$ cat src/rtl/rf_16b.sv
// Eight-entry, 16-bit register file with two combinational read ports and one
// synchronous write port. All registers clear asynchronously when rst_n is low.
module rf_16b (
    input  logic        clk,
    input  logic        rst_n,
    input  logic [2:0]  read_register0,
    input  logic [2:0]  read_register1,
    input  logic [2:0]  write_register,
    input  logic        RegWrite,
    input  logic [15:0] write_data,
    output logic [15:0] read_data0,
    output logic [15:0] read_data1
);

    logic [15:0] regs_q [8];
    logic [15:0] regs_d [8];

    always_comb begin
        for (int i = 0; i < 8; i++) begin
            regs_d[i] = regs_q[i];
        end
        if (RegWrite) begin
            regs_d[write_register] = write_data;
        end
    end

    always_ff @(posedge clk or negedge rst_n) begin
        if (!rst_n) begin
            for (int i = 0; i < 8; i++) begin
                regs_q[i] <= 16'h0000;
            end
        end else begin
            for (int i = 0; i < 8; i++) begin
                regs_q[i] <= regs_d[i];
            end
        end
    end

    // Reads come straight off the array, so a write shows up only after its edge.
    assign read_data0 = regs_q[read_register0];
    assign read_data1 = regs_q[read_register1];

endmodule

$ cat config.mk
export PLATFORM = ihp-sg13g2
export DESIGN_NAME = rf_16b
export DESIGN_NICKNAME = d
export VERILOG_FILES = /design/src/rtl/rf_16b.sv
export SDC_FILE = /design/constraint.sdc
export NUM_CORES = 1
export LEC_CHECK = 0
export ABC_AREA = 1
export BUFFER_PORTS_ARGS = -buffer_cell sg13g2_buf_2
export CAP_MARGIN = 20
export CELL_PAD_IN_SITES_DETAIL_PLACEMENT = 0
export CELL_PAD_IN_SITES_GLOBAL_PLACEMENT = 1
export CORE_AREA = 18 18 197 200
export DETAILED_ROUTE_END_ITERATION = 10
export DIE_AREA = 0 0 215 218
export GPL_TIMING_DRIVEN = 0
export PLACE_DENSITY = 0.89
export RECOVER_POWER = 100
export SLEW_MARGIN = 20
export SYNTH_ARGS = -nofsm -noshare
export SYNTH_HDL_FRONTEND = slang
export SYNTH_SLANG_ARGS = --single-unit
$ cat constraint.sdc
create_clock -name clk -period 1.36 [get_ports clk]
set_clock_uncertainty 0.2 [all_clocks]
set_input_delay 0.272 -clock clk [delete_from_list [all_inputs] [get_ports clk]]
set_output_delay 0.272 -clock clk [all_outputs]
set_load 0.01 [all_outputs]
==> run_results.csv, run 1 <==
group,metric,value,unit
run_status,status,"finished with violations",
run_status,violations,"max-fanout violations, negative setup slack",
cells_and_area,largest_register_ff_count,128,
cells_and_area,diodes,0,
logic_synthesis,synthTopCellsByCount,"546 x nand2_1, 130 x inv_1, 128 x dfrbpq_1, 128 x o21ai_1, 96 x nand3_1",
timing,fin_crit_sh,115,%
cells_and_area,post-route-util,60.3,%
routing,ant_nets,0,
critical_path,cp-start-kind,"input port",
routing,drcViolationCount,0,
clock_network,cts_tree,"done",
global_route,grt-ovfl-total,0,
critical_path,critPathCaptureType,"output pin",
logic_synthesis,synth_area_leader_cell,"dfrbpq_1",
critical_path,ff2ff_setup_slack,0.66,ns
clock_network,cts-htree-levels,5,
cells_and_area,syn2layout_area_growth,29.3,%
logic_synthesis,synth_mux_area_share,0,%
pwr,power.density,704,nW/um2
routing,wl_metal4,1820,um
routing,via_per_inst,5.81,
timing,tns,-5.33,ns
critical_path,arrival,1.10,ns
logic_synthesis,ys.flop_type,"dfrbpq_1",
cells_and_area,top_register,"regs_q",
placement,dp_slack,-0.875,ns
timing,rsz0062_at_grt,"yes",
timing,worst_slew_pin_slew,0.308,ns
logic_synthesis,synth_area,14800,um2
clock_network,clk_latency,0.37,ns
logic_synthesis,syn_avg_cell_area,12.5,um2
logic_synthesis,synth_simple_gate_area_share,37.1,%
floorplan,taps,0,
routing,wl_per_cell,29.1,um
timing,slew_violations,0,
logic_synthesis,synth.most_common_cell,"nand2_1",
clock_network,cts_sinks,128,
routing,drtPass1Iterations,5,
timing,setup_viol,32,
cells_and_area,reg_top3,"regs_q (128)",
routing,wl_metal2,19500,um
timing,period_needed,1.57,ns
logic_synthesis,yosysWarningCount,1,
clock_network,clock-root-buffer,"buf_8",
pwr,p_leak,938,nW
timing,drv_fanout,1,
floorplan,die-area,46900,um2
global_route,antenna_found_initial,0,
critical_path,required,0.89,ns
cells_and_area,layout.nets,1435,
logic_synthesis,syn_nets,1210,
clock_network,numCtsBuffers,49,
logic_synthesis,syn_inst,1182,
logic_synthesis,synth_area_leaders,"dfrbpq_1 42%, nand2_1 27%, o21ai_1 7.8%, nand3_1 5.9%, inv_1 4.8%",
cells_and_area,drive_gt1_share,24.3,%
routing,routed_wl,40900,um
clock_network,clk_pin_slew_worst_paths,0.02,ns
placement,dp_hpwl,32700,um
pwr,ir_drop,18600,uV
pwr,total_power,13.5,mW
placement,postPlaceCellArea,15900,um2
critical_path,critPathKind,"in -> out",
timing,layout_setup_ws,-0.209,ns
routing,first_iter_violations,524,
global_route,grt_max_degree,17,
logic_synthesis,synth-seq-area-share,42.4,%
timing,clock.fmax,0.638,GHz
global_route,grt_pass1_vias,8278,
timing,hold_viol_final,0,
placement,io_buffers,53,
logic_synthesis,synth_top_area_share,42.4,%
cells_and_area,design_area,19100,um2
logic_synthesis,synth_comb_area_leader,"simple AND/OR/NAND/NOR gates",
floorplan,die_h,218,um
logic_synthesis,synthDistinctLibCells,17,
logic_synthesis,ys_ff_latch,128,
floorplan,rows,47,
critical_path,cp_max_fo,8,
run,drv_cap,0,
clock_network,cts_buffer_depth,3,
floorplan,die_w,215,um
routing,routed-wl-metal3,19600,um
floorplan,start_util,46.6,%
logic_synthesis,synth_compound_area_share,7.85,%
routing,vias,8158,
floorplan,coreArea,31700,um2
worst_hold_path,hold_class,"in -> reg",
global_route,grt_pass1_wl,60500,um
timing,max_slew_margin,87.7,%
floorplan,io_pins,60,
global_route,track_usage,11.6,%
placement,place_congestion,0.527,
logic_synthesis,synth_xor_area_share,0,%
-- layout make-up --
class	instances	area, um2
fillers	1737	12600
multi-input cells	846	6990
flip-flops and latches	128	6300
repair buffers	176	2470
clock buffers	49	1500
plain buffers	71	1040
inverters	135	820
-- through the flow --
stage / instances / hold slack (ns)
after floorplan: 1182 / 0.0666
after global placement: 1235 / 0.0772
after detailed placement: 1326 / 0.0795
after CTS: 1400 / 0.0261
after global routing: 1405 / 0.0719
final: 1405 / 0.0285
-- worst paths after layout --
path                                              start                 endpoint  cells after the start
min in group asynchronous                         rst_n   regs_q[29]$_DFFE_PN0P_                      3
max in group asynchronous                         rst_n   regs_q[20]$_DFFE_PN0P_                      5
worst max register to register  regs_q[118]$_DFFE_PN0P_  regs_q[118]$_DFFE_PN0P_                      3
worst min register to register  regs_q[122]$_DFFE_PN0P_  regs_q[122]$_DFFE_PN0P_                      2
worst min-delay path                           RegWrite   regs_q[15]$_DFFE_PN0P_                      5
worst max-delay path                  read_register0[2]           read_data0[13]                     13
-- where the power goes --
part           total (mW)  internal, mW  switching (mW)
clock                4.93          3.48            1.44
combinational        2.28         0.966            1.32
sequential           6.25          6.01           0.241
-- what timing repair did --
item / in CTS / in global routing
cloned: 0 / 0
resized for setup: 212 / 87
endpoints found under the hold margin: 16 / 0
setup endpoints to repair: 48 / 40
setup buffers: 10 / 6
hold buffers: 16 / 0
pin swaps: 22 / 16
-- critical path: stages --
cell and delay, ns:
buf_16 0.05, buf_16 0.07, inv_8 0.03, buf_16 0.07, buf_16 0.07, buf_16 0.07
buf_16 0.08, nand2_2 0.04, nand3_1 0.09, nand2_1 0.06, nand2_2 0.05, nand2_2 0.05
buf_2 0.09
-- cell usage in the layout, fill, tap and decap left out, drive strengths merged --
| master | n |
|---|---|
| dlygate4sd3 | 16 |
| dlygate4sd1 | 1 |
| buf | 279 |
| nand2b | 1 |
| nor2 | 34 |
| dfrbpq | 128 |
| nand2 | 552 |
| o21ai | 128 |
| inv | 135 |
| nand3 | 96 |
| nor2b | 35 |
-- logic make-up (layout without fill, tap and decap cells) --
kind of cell    after synthesis  count (layout)
flops                       128             128
simple gates                718             718
compound gates              128             128
buf+inv                     208             431
-- layer usage --
metal | share of wire (%) | vias to the layer above | GRT usage (%)
Metal5 | 0.21 | - | 0
Metal4 | 4.4 | 11 | 0.479
Metal3 | 48 | 265 | 20.5
Metal2 | 48 | 3710 | 25.8
Metal1 | - | 4172 | -
No activity file was read; power rests on OpenSTA's default activity.
==> inputs of run 2 (changes only) <==
--- a/config.mk
+++ b/config.mk
@@ -10,11 +10,12 @@
 export CAP_MARGIN = 20
 export CELL_PAD_IN_SITES_DETAIL_PLACEMENT = 0
 export CELL_PAD_IN_SITES_GLOBAL_PLACEMENT = 1
-export CORE_AREA = 18 18 197 200
+export CORE_AREA = 18 18 207 210
 export DETAILED_ROUTE_END_ITERATION = 10
-export DIE_AREA = 0 0 215 218
+export DIE_AREA = 0 0 225 228
 export GPL_TIMING_DRIVEN = 0
-export PLACE_DENSITY = 0.89
+export MAX_ROUTING_LAYER = Metal4
+export PLACE_DENSITY = 0.84
 export RECOVER_POWER = 100
 export SLEW_MARGIN = 20
 export SYNTH_ARGS = -nofsm -noshare
==> constraint.sdc (replaced) <==
create_clock -name clk -period 1.39 [get_ports clk]
set_clock_uncertainty 0.2 [all_clocks]
set_input_delay 0.278 -clock clk [delete_from_list [all_inputs] [get_ports clk]]
set_output_delay 0.278 -clock clk [all_outputs]
set_load 0.01 [all_outputs]
==> run_results.csv, run 2 (synthesized netlist as in run 1, its figures left out) <==
group,metric,value,unit
global_route,grt_pass1_vias,8261,
cells_and_area,final_cells,1400,
clock_network,cts_sinks,128,
floorplan,coreArea,35700,um2
run_status,status,"finished with violations",
routing,drtPass1Iterations,4,
clock_network,numCtsBuffers,49,
global_route,busiest_layer,"Metal2",
clock_network,clk_latency,0.37,ns
cells_and_area,reg_top3,"regs_q (128)",
global_route,antenna_found_initial,0,
critical_path,max_stage_delay,0.09,ns
placement,dp_hpwl,33800,um
cells_and_area,drive_gt1_share,21.5,%
cells_and_area,largest_register_ff_count,128,
timing,max_slew_margin,89.4,%
cells_and_area,final_common_cell,"nand2_1",
timing,clock.fmax,0.631,GHz
routing,routed_wl,41900,um
placement,io_buffers,53,
critical_path,critPathKind,"in -> out",
routing,ant_nets,0,
floorplan,start_util,41.5,%
pwr,p_leak,1190,nW
timing,layout_setup_ws,-0.195,ns
global_route,grtUsagemetal3,18.7,%
critical_path,arrival,1.11,ns
placement,dp_slack,-0.881,ns
pwr,ir_drop,14300,uV
floorplan,die-area,51300,um2
global_route,grt_max_degree,17,
timing,hold_viol_final,0,
global_route,grt_pass1_wl,61500,um
routing,drcViolationCount,0,
floorplan,die_h,228,um
floorplan,rows,50,
critical_path,critPathCaptureType,"output pin",
pwr,power.density,697,nW/um2
global_route,use_metal2,24.8,%
cells_and_area,top_register,"regs_q",
placement,dp_cells,1326,
global_route,metal4_usage,0.286,%
run,drv_cap,0,
clock_network,cts-htree-levels,5,
critical_path,path_buf_inv,8,
critical_path,cp-start-kind,"input port",
timing,holdWs,0.0334,ns
global_route,grt-ovfl-total,0,
critical_path,required,0.91,ns
floorplan,taps,0,
clock_network,clk_pin_slew_worst_paths,0.02,ns
clock_network,cts_tree,"done",
timing,drv_fanout,1,
run_status,violations,"max-fanout violations, negative setup slack",
timing,worst_slew_pin_slew,0.265,ns
cells_and_area,post-route-util,52.9,%
worst_hold_path,hold_class,"in -> reg",
floorplan,io_pins,60,
timing,rsz0062_at_grt,"yes",
critical_path,cp_max_fo,8,
pwr,total_power,13.1,mW
timing,setup_viol,32,
critical_path,crit_path_top_delay_cell,"buf_2",
timing,period_needed,1.58,ns
cells_and_area,layout.nets,1430,
placement,place_congestion,0.671,
timing,slew_violations,0,
critical_path,path_cells,"buf_16, buf_16, inv_8, buf_16, buf_16, buf_16, buf_16, nand2_2, nand3_1, nand2_1, nand2_2, nand2_2, buf_2",
critical_path,cp_top_family,"buffers and inverters",
timing,fin_crit_sh,114,%
clock_network,clock-root-buffer,"buf_8",
floorplan,die_w,225,um
routing,wl_per_cell,29.9,um
cells_and_area,diodes,0,
cells_and_area,most-common-layout-cells,"468 x nand2_1, 128 x o21ai_1, 122 x inv_1, 122 x dfrbpq_1, 96 x nand3_1",
routing,first_iter_violations,479,
routing,via_per_inst,5.86,
cells_and_area,syn2layout_area_growth,27.5,%
global_route,track_usage,15.0,%
clock_network,cts_buffer_depth,3,
routing,vias,8209,
critical_path,crit_path_frequent_cell,"buf_16",
-- run 2: timing repair --
| item | in CTS | in global routing |
|---|---|---|
| hold buffers | 16 | 0 |
| pin swaps | 7 | 11 |
| setup buffers | 7 | 3 |
| endpoints found under the hold margin | 16 | 0 |
| gates resized for setup | 179 | 65 |
| setup endpoints to repair | 40 | 38 |
-- run 2: metal layers --
metal   wire, um  vias to the layer above
Metal3     20200                      270
Metal5         0                        -
Metal2     19800                     3778
Metal1         -                     4161
Metal4      1870                        0
-- run 2: final timing paths --
path	start	endpoint	slack, ns	depth (start not counted)
max	read_register0[2]	read_data0[13]	-0.19	13
min	RegWrite	regs_q[15]$_DFFE_PN0P_	0.03	5
max reg2reg	regs_q[76]$_DFFE_PN0P_	regs_q[76]$_DFFE_PN0P_	0.70	3
min reg2reg	regs_q[120]$_DFFE_PN0P_	regs_q[120]$_DFFE_PN0P_	0.08	2
max in group asynchronous	rst_n	regs_q[4]$_DFFE_PN0P_	0.01	6
min in group asynchronous	rst_n	regs_q[74]$_DFFE_PN0P_	0.28	3
-- run 2: area by class of cell --
class,count,area (um2)
plain buffers,72,1050
flip-flops and latches,128,6280
repair buffers,170,2320
clock buffers,49,1500
fillers,2090,16800
multi-input cells,846,6920
inverters,135,787
-- run 2: worst reg2reg max path, stage by stage (launching register included) --
cell and delay [ns]:
dfrbpq_2 0.19, buf_1 0.07, nand2_1 0.05, o21ai_1 0.04
-- run 2: stage by stage --
step                      instance area, um2  setup TNS, ns
after global placement                 15300        -121.08
after detailed placement               15900         -41.12
after CTS                              18800          -5.32
final                                  18900          -5.16
after global routing                   18900          -6.93
after floorplan                        14800              0
-- run 2: report_power, final --
| group | switching (mW) | internal [mW] | total [mW] |
|---|---|---|---|
| sequential | 0.229 | 5.87 | 6.10 |
| clock | 1.43 | 3.41 | 4.84 |
| combinational | 1.28 | 0.927 | 2.21 |
| total | 2.94 | 10.2 | 13.1 |
